--- src/rtl/memory_access_stage.sv ---
// Memory access stage: passes ALU results through or runs one LD/ST bus transaction
// with a request/ack handshake and a wait-state timeout, then reports to writeback.
module memory_access_stage #(
   parameter int unsigned TIMEOUT_CYCLES = 15,
   parameter bit          ALIGN_CHECK    = 1'b1
) (
   input  logic        Clock,
   input  logic        Reset,
   input  logic        InValid,
   output logic        InReady,
   input  logic [1:0]  MemOp,
   input  logic [31:0] AluResult,
   input  logic [31:0] StoreData,
   input  logic [4:0]  DestReg,
   output logic        BusReq,
   output logic        BusWrite,
   output logic [31:0] BusAddr,
   output logic [31:0] BusWData,
   input  logic        BusAck,
   input  logic [31:0] BusRData,
   output logic        OutValid,
   output logic [31:0] OutData,
   output logic [4:0]  OutDestReg,
   output logic        OutFault
);

   localparam int unsigned CntW = $clog2(TIMEOUT_CYCLES + 1);
   localparam logic [CntW-1:0] CntLast = CntW'(TIMEOUT_CYCLES - 1);

   typedef enum logic [0:0] {StIdle, StBus} state_e;

   state_e            state_q, state_d;
   logic [CntW-1:0]   cnt_q, cnt_d;
   logic              bus_req_q, bus_req_d;
   logic              bus_write_q, bus_write_d;
   logic [31:0]       bus_addr_q, bus_addr_d;
   logic [31:0]       bus_wdata_q, bus_wdata_d;
   logic [4:0]        dest_q, dest_d;
   logic              out_valid_q, out_valid_d;
   logic              out_fault_q, out_fault_d;
   logic [31:0]       out_data_q, out_data_d;
   logic [4:0]        out_dest_q, out_dest_d;
   logic              accept;
   logic              misaligned;

   assign InReady    = (state_q == StIdle) & ~Reset;
   assign accept     = InValid & InReady;
   assign misaligned = ALIGN_CHECK && (AluResult[1:0] != 2'b00);

   always_comb begin
      state_d     = state_q;
      cnt_d       = cnt_q;
      bus_req_d   = bus_req_q;
      bus_write_d = bus_write_q;
      bus_addr_d  = bus_addr_q;
      bus_wdata_d = bus_wdata_q;
      dest_d      = dest_q;
      out_valid_d = 1'b0;
      out_fault_d = 1'b0;
      out_data_d  = out_data_q;
      out_dest_d  = out_dest_q;

      unique case (state_q)
         StIdle: begin
            if (accept) begin
               if (MemOp == 2'b00) begin
                  out_valid_d = 1'b1;
                  out_data_d  = AluResult;
                  out_dest_d  = DestReg;
               end else if (MemOp == 2'b11 || misaligned) begin
                  out_valid_d = 1'b1;
                  out_fault_d = 1'b1;
                  out_data_d  = 32'd0;
                  out_dest_d  = DestReg;
               end else begin
                  state_d     = StBus;
                  cnt_d       = '0;
                  bus_req_d   = 1'b1;
                  bus_write_d = (MemOp == 2'b10);
                  bus_addr_d  = {AluResult[31:2], 2'b00};
                  bus_wdata_d = StoreData;
                  dest_d      = DestReg;
               end
            end
         end
         StBus: begin
            // Ack takes priority over a timeout in the same cycle.
            if (BusAck) begin
               state_d     = StIdle;
               bus_req_d   = 1'b0;
               out_valid_d = 1'b1;
               out_data_d  = bus_write_q ? 32'd0 : BusRData;
               out_dest_d  = bus_write_q ? 5'd31 : dest_q;
            end else if (cnt_q == CntLast) begin
               state_d     = StIdle;
               bus_req_d   = 1'b0;
               out_valid_d = 1'b1;
               out_fault_d = 1'b1;
               out_data_d  = 32'd0;
               out_dest_d  = dest_q;
            end else begin
               cnt_d = cnt_q + CntW'(1);
            end
         end
         default: state_d = StIdle;
      endcase
   end

   always_ff @(posedge Clock) begin
      if (Reset) begin
         state_q     <= StIdle;
         cnt_q       <= '0;
         bus_req_q   <= 1'b0;
         bus_write_q <= 1'b0;
         bus_addr_q  <= 32'd0;
         bus_wdata_q <= 32'd0;
         dest_q      <= 5'd0;
         out_valid_q <= 1'b0;
         out_fault_q <= 1'b0;
         out_data_q  <= 32'd0;
         out_dest_q  <= 5'd0;
      end else begin
         state_q     <= state_d;
         cnt_q       <= cnt_d;
         bus_req_q   <= bus_req_d;
         bus_write_q <= bus_write_d;
         bus_addr_q  <= bus_addr_d;
         bus_wdata_q <= bus_wdata_d;
         dest_q      <= dest_d;
         out_valid_q <= out_valid_d;
         out_fault_q <= out_fault_d;
         out_data_q  <= out_data_d;
         out_dest_q  <= out_dest_d;
      end
   end

   assign BusReq     = bus_req_q;
   assign BusWrite   = bus_write_q;
   assign BusAddr    = bus_addr_q;
   assign BusWData   = bus_wdata_q;
   assign OutValid   = out_valid_q;
   assign OutFault   = out_fault_q;
   assign OutData    = out_data_q;
   assign OutDestReg = out_dest_q;

endmodule

--- config.mk ---
export PLATFORM = ihp-sg13g2
export DESIGN_NAME = memory_access_stage
export DESIGN_NICKNAME = d
export VERILOG_FILES = /design/src/rtl/memory_access_stage.sv
export SDC_FILE = /design/constraint.sdc
export NUM_CORES = 1
export LEC_CHECK = 0
export BUFFER_PORTS_ARGS = -buffer_cell sg13g2_buf_4
export CAP_MARGIN = 20
export CORE_MARGIN = 25
export CORE_UTILIZATION = 45
export CTS_BUF_LIST = sg13g2_buf_16
export DETAILED_ROUTE_END_ITERATION = 10
export PLACE_DENSITY_LB_ADDON = 0.12
export REMOVE_ABC_BUFFERS = 1
export SLEW_MARGIN = 5
export SYNTH_ARGS = -nofsm -noshare
export SYNTH_HDL_FRONTEND = slang
export SYNTH_SLANG_ARGS = --single-unit
--- constraint.sdc ---
create_clock -name Clock -period 3 [get_ports Clock]
set_input_delay 0.6 -clock Clock [delete_from_list [all_inputs] [get_ports Clock]]
set_output_delay 0.6 -clock Clock [all_outputs]
set_load 0.1 [all_outputs]
Yosys cells after proc, flatten, opt, wreduce, memory -nomap -nowiden
Cells that the tools add are included.
{ "word_totals": {"register_bits": 113, "word_cells": 77} }
{ "classes": {"add_sub_neg": 1, "eq_ne": 10, "mux": 42, "bitwise_logic": 6, "n_reduce_logical": 7} }
{ "ops": {"columns": ["cell", "count"], "rows": [
  ["32-bit two-way mux", 6],
  ["32-bit case mux with 2 select lines", 1],
  ["5-bit two-way mux", 6],
  ["4-bit two-way mux", 5],
  ["1-bit two-way mux", 18],
  ["2-bit != test (second input constant)", 5],
  ["5-bit case mux with 2 select lines", 1],
  ["1-bit case mux with 2 select lines", 4],
  ["4-bit case mux with 2 select lines", 1],
  ["4-bit AND reduction", 2],
  ["5-bit AND reduction", 1],
  ["4-bit by 1-bit adder with 4-bit output (second input constant)", 1],
  ["2-bit equality test (second input constant)", 2],
  ["4-bit equality test (second input constant)", 1],
  ["1-bit NOT", 4],
  ["3-bit by 1-bit != test with 1-bit output (second input constant)", 1],
  ["3-bit by 2-bit != test with 1-bit output (second input constant)", 1],
  ["3-bit AND reduction", 1],
  ["1-bit bitwise AND", 2],
  ["2-bit zero test", 1],
  ["2-bit nonzero test", 1],
  ["1-bit logical OR", 1]
]} }

Depth between registers and ports, before layout
Gate-level depths: netlist of run 1.
{ "logic_depth": {"word_depth": 6, "mapped_depth": 8, "mapped_depth_nobuf": 4} }

Least setup slack after synthesis of run 1
No wires, ideal clock.
{ "synth_path": {"kind": "input to output", "from": "input port Reset", "to": "output port InReady", "t_arrival_ns": 1.605, "t_required_ns": 2.400, "setup_slack_ns": 0.795, "cell_stages": 4, "cell_sequence": "buf_1 buf_1 buf_1 nor2_1"} }
{ "synth_via": {"elab_chain_len": 2} }
{ "synth_rtl": {"columns": ["element", "line", "source"], "rows": [
  ["from (decl)", "8", "input logic Reset,"],
  ["1-bit NOT", "46", "assign InReady = (state_q == StIdle) & ~Reset;"],
  ["1-bit bitwise AND", "46", null],
  ["to (decl)", "10", "output logic InReady,"]
]} }
No other way between the ends.

Worst setup path after layout of run 1
Ends and elaborated chain as after synthesis.

==> impl_metrics.env, run 1 <==
export IMPL_status="finished with violations"
export IMPL_violations="fanout limit"
export IMPL_initial_utilization_pct=46.16
export IMPL_gp_congestion=0.5901
export IMPL_cts_setup_buffers=0
export IMPL_cp_top_family="buffers and inverters"
export IMPL_clk_pin_slew_ns=0.02
export IMPL_die_y_um=204.4
export IMPL_ir_drop_mv=3.856
export IMPL_intPower_mw=4.631
export IMPL_final_area_sq_mm=0.01674
export IMPL_finalCriticalPeriod_ns=1.886
export IMPL_ios=213
export IMPL_grt_pass1_wl_mm=40.67
export IMPL_synth_top_area_cell="dfrbpq_1"
export IMPL_synth_seq_cells=113
export IMPL_path_max_fanout=8
export IMPL_synthTopCellsByArea="dfrbpq_1 (52%), mux2_1 (18%), nor2b_1 (11%)"
export IMPL_grt_use_total_pct=8.781
export IMPL_synthCells=588
export IMPL_dr_pass1_iters=4
export IMPL_final_fill_count=1026
export IMPL_synthesis_area_sq_mm=0.01072
export IMPL_setup_worst_path_start="Reset"
export IMPL_wl_per_cell_um=27.87
export IMPL_final_cell_mix="buf_4 (210), nor2b_1 (125), dfrbpq_1 (113), tiehi (113), mux2_1 (104)"
export IMPL_route_metal4_wl_um=352
export IMPL_dp_hpwl_mm=21.71
export IMPL_post_cts_resize_count=0
export IMPL_cp_arrival_ns=1.29
export IMPL_wl_metal3_mm=11.49
export IMPL_critPathKind="input pin to output pin"
export IMPL_antenna_found_initial=0
export IMPL_slowest_delay_ns=0.19
export IMPL_grt_pass1_vias=5300
export IMPL_required_ns=2.40
export IMPL_combPwrFrac_pct=7.0
export IMPL_die_w_um=204.4
export IMPL_grt_max_degree=17
export IMPL_yosysSeqAreaShare_pct=51.63
export IMPL_max_freq_ghz=0.5303
export IMPL_vias=4876
export IMPL_drt_initial_drc_count=242
export IMPL_htree_levels=5
export IMPL_die_area_sq_mm=0.04176
export IMPL_fin_ws_ns=1.114
export IMPL_layout_commonest_cell="buf_4"
export IMPL_drive_gt1_share_pct=27.04
export IMPL_maxSlewViolCount=0
export IMPL_maxCapViolCount=0
export IMPL_pwr_density_cell_mw_per_mm2=336.7
export IMPL_ant_nets=0
export IMPL_wl_metal2_mm=15.47
export IMPL_final_nets=1074
export IMPL_cts_buffers=49
export IMPL_core_area_sq_mm=0.02322
export IMPL_port_buffers=210
export IMPL_holdBufCountCts=0
export IMPL_sw_frac_of_total_pct=17.82
export IMPL_multiInputGateArea_sq_mm=0.004427
export IMPL_antennaDiodeCount=0
export IMPL_endpoint_kind="output pin"
export IMPL_avgSynthCellArea_sq_um=18.23
export IMPL_place_area_sq_mm=0.01444
export IMPL_routed_wl_mm=27.31
export IMPL_detailedPlace_worstSlack_ns=1.009
export IMPL_ys_warn_count=1
export IMPL_p_switching_mw=1.005
export IMPL_seq_area_sq_mm=0.005536
export IMPL_worstSkewPairLatency_ns=0.28
export IMPL_cts_buffer_depth=3
export IMPL_ys_types=27
export IMPL_drv_fanout=1
export IMPL_power_leakage_nw=569.7
export IMPL_drc_errors=0
export IMPL_cts_sinks=113
export IMPL_final_core_util_pct=72.08
export IMPL_setup_viol=0
export IMPL_total_power_mw=5.636
export IMPL_hold_class="flip-flop to flip-flop"
export IMPL_crit_buf_inv=4
export IMPL_rows=40
export IMPL_rr_startpoint="state_q"
export IMPL_critical_path_slowest_cell="buf_4"
export IMPL_max_slew_worst_pin_slew_ns=0.4257
export IMPL_grt_remaining_overflow=0
export IMPL_slew_limit_headroom_pct=83.02
export IMPL_clock_skew_ns=0.006022
export IMPL_tap_cells=0
export IMPL_cts_tree="built"
export IMPL_rsz0062_at_grt="no"
export IMPL_hp_start="BusReq"
export IMPL_finalHoldViolCount=0
export IMPL_cts_root_buf="buf_16"
export IMPL_crit_chain="buf_4 -> buf_1 -> buf_1 -> nor2_1 -> buf_4"
export IMPL_vias_per_cell=4.976
export IMPL_clock_power_share_pct=55.7
export IMPL_synth_top_area_share_pct=51.63
export IMPL_startpoint_type="input pin"
export IMPL_fin_crit_sh_pct=62.85
export IMPL_area_delta_synth_final_pct=56.14
export IMPL_power_frac_seq_pct=37.3
[cell usage after synthesis, drive strengths merged]
cell    instances
nor2b         125
dfrbpq        113
mux2          104
buf            47
a21oi          39
inv            38
nand2          38
or2            34
nor3           14
nor2            9
nand3           7
o21ai           5
and2            3
a221oi          2
a22oi           2
nand3b          2
a21o            1
and3            1
nand2b          1
tiehi           1
tielo           1
xor2            1
[worst min-delay path, stage by stage, from the launching register on]
cell	delay [ns]
dfrbpq_1	0.18
o21ai_1	0.04
a21oi_1	0.06
[sequential cells by signal, indices dropped and copies added, names as in the netlist, 4 cells and up]
register and count:
BusAddr 30, BusWData 32, dest_q 5, OutDestReg 5, OutData 32, cnt_q 4
[power groups by stage]
stage	Clock, mW	Sequential (mW)	Combinational [mW]
2_1_floorplan	0	2.22	0.125
5_1_grt	3.25	2.10	0.421
4_1_cts	3.16	2.10	0.395
6_report	3.14	2.10	0.396
3_5_place_dp	0	2.12	0.393
3_3_place_gp	0	2.11	0.389
[metal layers]
metal / vias to the layer above / share of wire (%) / global-route usage (%)
Metal5: - / 0 / 0
Metal1: 2663 / - / -
Metal2: 2146 / 57 / 23.24
Metal3: 67 / 42 / 13.01
Metal4: 0 / 1.3 / 0
[kinds of logic (layout without fill, tap and decap cells)]
logic type	count (synthesis)	count (layout)	share of synthesized area [%]
AND/OR/NAND/NOR	234	234	19.24
flip-flops	113	113	51.63
multiplexers	104	104	17.60
buffers and inverters	85	364	6.939
AO/OA/AOI/OAI	49	49	4.315
other	2	115	0.1354
XOR/XNOR	1	1	0.1354
[worst paths after layout]
path	to	slack, ns	cells after the start
setup / recovery	InReady	1.11	5
hold / removal	BusReq	0.32	2
setup reg to reg	OutData[2]	1.28	7
hold reg to reg	BusReq	0.32	2
[per-stage QoR]
stage,hold slack (ns),setup TNS [ns],instances
after floorplan,0.2816,-32.79,654
after global placement,0.2949,0,916
after detailed placement,0.3171,0,916
after CTS,0.3233,0,980
after global routing,0.3358,0,980
final,0.3196,0,980
[cell type report]
cell class	instances	area share, %
multi-input combinational	388	26.45
sequential	113	33.07
tie	115	4.986
clock buffer	49	13.28
clock inverter	15	0.4878
timing repair buffer	262	20.50
inverter	38	1.236
Note: power is estimated with default switching activity, not from simulation.
==> run 2, diff against run 1 <==
- ABC_AREA: not set -> 1
- clock period: 3 -> 1.8 ns (I/O delays scaled with it)
==> run 2 against run 1 <==
Net effect: flip-flop and latch count did not move; critical endpoint is now OutData[27]; the run still ends with fanout limit unresolved; sequential share of layout area fell by 0.31 points; combinational power rose by 130%; via count rose by 15%; critical path type is now flip-flop to flip-flop; highest routed layer is now Metal5; critical path depth rose by 4; sequential power rose by 70%; final cell count rose by 17%; clock power rose by 67%.
==> impl_metrics.env, run 2 <==
export IMPL_status="finished with violations"
export IMPL_violations="fanout limit"
export IMPL_cp_top_family="simple AND/OR/NAND/NOR gates"
export IMPL_finalCriticalPeriod_ns=1.482
export IMPL_synthesis_area_sq_mm=0.01080
export IMPL_area_delta_synth_final_pct=56.51
export IMPL_ir_drop_mv=10.79
export IMPL_grt_pass1_vias=5852
export IMPL_maxCapViolCount=0
export IMPL_dr_pass1_iters=4
export IMPL_rows=40
export IMPL_ant_nets=0
export IMPL_crit_buf_inv=3
export IMPL_critical_path_slowest_cell="dfrbpq_1"
export IMPL_rr_startpoint="state_q"
export IMPL_dp_cells=1083
export IMPL_synthTopCellsByArea="dfrbpq_1 (51%), a21oi_1 (6.1%), o21ai_1 (6.0%)"
export IMPL_ios=213
export IMPL_slowest_delay_ns=0.32
export IMPL_ys_warn_count=1
export IMPL_cts_buffer_depth=3
export IMPL_cts_root_buf="buf_16"
export IMPL_antennaDiodeCount=0
export IMPL_critPathKind="flip-flop to flip-flop"
export IMPL_post_cts_resize_count=0
export IMPL_gp_congestion=0.5674
export IMPL_drc_errors=0
export IMPL_min_delay_path_depth=2
export IMPL_avgSynthCellArea_sq_um=14.73
export IMPL_synth_flop_cell="dfrbpq_1"
export IMPL_maxSlewViolCount=0
export IMPL_endpoint_kind="flip-flop"
export IMPL_clk_pin_slew_ns=0.02
export IMPL_routed_wl_mm=28.17
export IMPL_total_power_mw=9.724
export IMPL_power_leakage_nw=542.7
export IMPL_antenna_found_initial=0
export IMPL_final_cell_mix="buf_4 (213), inv_1 (125), dfrbpq_1 (113), tiehi (113), nor2_1 (85)"
export IMPL_yosysSeqAreaShare_pct=51.27
export IMPL_synthTopCellsByCount="dfrbpq_1 (113), inv_1 (110), nor2_1 (85)"
export IMPL_fin_crit_sh_pct=82.36
export IMPL_timing_rr_end="OutData[27]"
export IMPL_max_slew_worst_pin_slew_ns=0.2534
export IMPL_final_cells=1147
export IMPL_synth_top_area_cell="dfrbpq_1"
export IMPL_hold_class="input pin to flip-flop"
export IMPL_worstSkewPairLatency_ns=0.29
export IMPL_grt_use_total_pct=8.981
export IMPL_grt_pass1_wl_mm=42.10
export IMPL_max_freq_ghz=0.6746
export IMPL_cts_setup_buffers=0
export IMPL_cts_buffers=49
export IMPL_drv_fanout=1
export IMPL_core_area_sq_mm=0.02330
export IMPL_drive_gt1_share_pct=27.55
export IMPL_setup_viol=0
export IMPL_crit_chain="buf_2 -> nand2_1 -> buf_4 -> buf_1 -> nor3_1 -> nor2_1 -> nand3_1 -> nand2_1 -> nor2_1"
export IMPL_tap_cells=0
export IMPL_required_ns=1.96
export IMPL_die_y_um=204.9
export IMPL_fin_tns_setup_ns=0
export IMPL_clock_skew_ns=0.007000
export IMPL_holdBufCountCts=0
export IMPL_synthCells=733
export IMPL_slew_limit_headroom_pct=89.89
export IMPL_layout_commonest_cell="buf_4"
export IMPL_grt_max_degree=17
export IMPL_wl_per_cell_um=24.56
export IMPL_hp_start="Reset"
export IMPL_port_buffers=210
export IMPL_cp_depth=9
export IMPL_cts_sinks=113
export IMPL_rsz0062_at_grt="no"
export IMPL_reg2reg_slack_ns=0.32
export IMPL_drt_initial_drc_count=263
export IMPL_initial_utilization_pct=46.35
export IMPL_ys_types=23
export IMPL_grt_remaining_overflow=0
export IMPL_reg2regPathDepth=9
export IMPL_startpoint_type="flip-flop"
export IMPL_path_max_fanout=8
export IMPL_cts_tree="built"
export IMPL_finalHoldViolCount=0
export IMPL_synth_seq_cells=113
export IMPL_vias_per_cell=4.894
export IMPL_pwr_density_cell_mw_per_mm2=575.4
export IMPL_yosysMostFrequentCell="dfrbpq_1"
export IMPL_vias=5613
export IMPL_die_area_sq_mm=0.04198
export IMPL_htree_levels=5
export IMPL_die_w_um=204.9
export IMPL_hold_end="state_q"
export IMPL_cp_arrival_ns=1.64
export IMPL_dp_hpwl_mm=21.83
export IMPL_final_core_util_pct=72.54
export IMPL_synth_top_area_share_pct=51.27
export IMPL_final_nets=1241
## run 2: cell count changes in the layout (fill, tap and decap cells not counted), sizes merged, moves of 22 or more
cell	previous run	this run
o21ai	5	72
mux2	104	0
or2	34	0
buf	311	338
nand2	38	65
nor2	9	121
nor2b	125	37
nor3	14	36
nand3	7	44
a21oi	39	73
inv	53	129
## run 2: through the flow
step           hold slack [ns]  worst slack, ns  instance area [sq um]
3_5_place_dp            0.2804           0.2496                  14600
3_3_place_gp            0.2777           0.3114                  14600
2_1_floorplan           0.2711           -1.511                  10940
5_1_grt                 0.2345           0.2119                  16900
4_1_cts                 0.2294           0.3279                  16900
6_report                0.2438           0.3176                  16900
## run 2: layout make-up
type	instances	area (sq um)
fillers	1134	6398
flip-flops and latches	113	5536
multi-input cells	452	3912
repair buffers	289	3660
clock buffers	49	2223
tie cells	115	834.6
inverters	114	653.2
clock inverters	15	81.65
## run 2: cells by family (layout without fill, tap and decap cells)
family          Yosys count  after routing  synth area share (%)
simple gates            307            307                 24.05
buf+inv                 166            467                 12.37
compound gates          145            145                 12.18
flops                   113            113                 51.27
other cells               2            115                0.1344
## run 2: worst max-delay path by stage
stage                 start            to  slack (ns)
global route        state_q   OutData[12]        0.21
floorplan           state_q   BusAddr[10]       -1.51
detailed placement    Reset    OutData[1]        0.25
CTS                 state_q   OutData[27]        0.33
finish              state_q   OutData[27]        0.32
global placement      Reset  BusWData[21]        0.31
## run 2: power breakdown
group | total (mW) | switching, mW | internal [mW]
Combinational | 0.903 | 0.593 | 0.310
Clock | 5.25 | 1.29 | 3.96
Sequential | 3.57 | 0.0398 | 3.53
Total | 9.72 | 1.92 | 7.80
## run 2: worst reg2reg max path, stage delays in order (launching register included)
cell and delay (ns):
dfrbpq_1 0.32, buf_2 0.20, nand2_1 0.18, buf_4 0.15, buf_1 0.15, nor3_1 0.11, nor2_1 0.07, nand3_1 0.06
nand2_1 0.07, nor2_1 0.06
## run 2: routing by layer
metal   wire (um)  vias up  global-route usage [%]
Metal1          -     3102                       -
Metal4        482        2                  0.1784
Metal3      12270       80                   14.04
Metal5          1        -                       0
Metal2      15430     2429                   22.66
==> run 3, diff against run 2 <==
- clock period: 1.8 -> 1.6 ns (I/O delays scaled with it)
==> run 3 against run 2 <==
Net effect: the run still ends with fanout limit unresolved; non-clock buffer count up 6; register-to-register slack worse by 0.099 ns; combinational power up 13%; design area up 0.34%; fmax up 7.3%; critical endpoint is now OutData[22].
==> impl_metrics.env, run 3 (synthesis gave the netlist of run 2 again) <==
export IMPL_status="finished with violations"
export IMPL_violations="fanout limit"
export IMPL_use_metal2_pct=21.75
export IMPL_max_slew_worst_pin_slew_ns=0.2397
export IMPL_total_power_mw=10.89
export IMPL_path_max_fanout=8
export IMPL_fin_tns_setup_ns=0
export IMPL_final_cell_mix="buf_4 (215), inv_1 (125), dfrbpq_1 (113), tiehi (113), nor2_1 (85)"
export IMPL_final_fill_count=1060
export IMPL_required_ns=1.76
export IMPL_ant_nets=0
export IMPL_drt_initial_drc_count=252
export IMPL_slew_limit_headroom_pct=90.44
export IMPL_ir_drop_mv=9.714
export IMPL_detailedPlace_worstSlack_ns=0.1631
export IMPL_rsz0062_at_grt="no"
export IMPL_wl_metal3_mm=12.14
export IMPL_metal4_usage_pct=0.1784
export IMPL_startpoint_type="flip-flop"
export IMPL_final_nets=1247
export IMPL_cts_setup_buffers=0
export IMPL_max_freq_ghz=0.7238
export IMPL_finalCriticalPeriod_ns=1.382
export IMPL_layout_commonest_cell="buf_4"
export IMPL_routed_wl_mm=27.65
export IMPL_clk_pin_slew_ns=0.02
export IMPL_cts_buffers=49
export IMPL_area_delta_synth_final_pct=57.05
export IMPL_setup_viol=0
export IMPL_fin_ws_ns=0.2183
export IMPL_route_metal4_wl_um=485
export IMPL_grt_remaining_overflow=0
export IMPL_clock_skew_ns=0.009376
export IMPL_tap_cells=0
export IMPL_gp_congestion=0.5711
export IMPL_grt_use_total_pct=8.803
export IMPL_drv_fanout=1
export IMPL_initial_utilization_pct=46.35
export IMPL_antennaDiodeCount=0
export IMPL_hold_class="input pin to flip-flop"
export IMPL_maxCapViolCount=0
export IMPL_metal3_usage_pct=14.11
export IMPL_top_usage_layer="Metal2"
export IMPL_core_area_sq_mm=0.02330
export IMPL_fin_crit_sh_pct=86.36
export IMPL_rows=40
export IMPL_cts_root_buf="buf_16"
export IMPL_post_cts_resize_count=0
export IMPL_pwr_density_cell_mw_per_mm2=642.2
export IMPL_holdBufCountCts=0
export IMPL_multiInputGateArea_sq_mm=0.003912
export IMPL_power_leakage_nw=555.3
export IMPL_vias_per_cell=4.823
export IMPL_dp_hpwl_mm=22.03
export IMPL_wl_per_cell_um=23.98
export IMPL_htree_levels=5
export IMPL_die_y_um=204.9
export IMPL_vias=5561
export IMPL_ios=213
export IMPL_cts_sinks=113
export IMPL_drc_errors=0
export IMPL_die_w_um=204.9
export IMPL_seq_area_sq_mm=0.005536
export IMPL_worstSkewPairLatency_ns=0.29
export IMPL_grt_pass1_vias=5797
export IMPL_die_area_sq_mm=0.04198
export IMPL_endpoint_kind="flip-flop"
export IMPL_grt_pass1_wl_mm=40.96
export IMPL_cp_arrival_ns=1.54
export IMPL_cts_tree="built"
export IMPL_port_buffers=210
export IMPL_wl_metal2_mm=15.03
export IMPL_cts_buffer_depth=3
export IMPL_maxSlewViolCount=0
export IMPL_finalHoldViolCount=0
export IMPL_critPathKind="flip-flop to flip-flop"
export IMPL_grt_max_degree=17
export IMPL_drive_gt1_share_pct=27.58
export IMPL_dr_pass1_iters=4
export IMPL_antenna_found_initial=0
export IMPL_hold_ws_ns=0.2109
[run 3: path summary, 6_finish.rpt]
| kind | from | slack [ns] | cells past startpoint | endpoint |
|---|---|---|---|---|
| hold reg to reg | BusWData[4] | 0.28 | 2 | BusWData[4] |
| setup reg to reg | state_q | 0.22 | 10 | OutData[22] |
| setup / recovery | state_q | 0.22 | 10 | OutData[22] |
| hold / removal | Reset | 0.21 | 2 | cnt_q[2] |
[run 3: layer usage]
| metal | up-vias | share of wire, % |
|---|---|---|
| Metal5 | - | 0 |
| Metal4 | 0 | 1.8 |
| Metal3 | 73 | 44 |
| Metal2 | 2375 | 54 |
| Metal1 | 3113 | - |
[run 3: report_power, final]
| group | switching (mW) | internal [mW] |
|---|---|---|
| sequential | 0.0434 | 3.97 |
| combinational | 0.668 | 0.352 |
| clock | 1.40 | 4.45 |
| total | 2.11 | 8.78 |
[run 3: critical path: stages, from the launching register on]
cell	delay, ns
dfrbpq_1	0.21
buf_2	0.16
inv_8	0.05
nor2_2	0.07
nor2b_2	0.17
nor2_2	0.07
buf_1	0.15
buf_1	0.18
nand3_1	0.06
nand2_1	0.07
nor2_1	0.06
[run 3: stage by stage]
stage	std cells	cell area, sq um	utilization (%)
2_1_floorplan	794	10940	-
3_3_place_gp	1089	14650	62.90
3_5_place_dp	1089	14650	62.90
4_1_cts	1153	16960	72.79
5_1_grt	1153	16960	72.79
6_report	1153	16960	72.79
[run 3: layout make-up]
type                    instances  area share (%)
repair buffers                295           21.92
multi-input cells             452           23.07
tie cells                     115           4.922
clock buffers                  49           13.11
inverters                     114           3.852
flip-flops and latches        113           32.64
clock inverters                15          0.4815
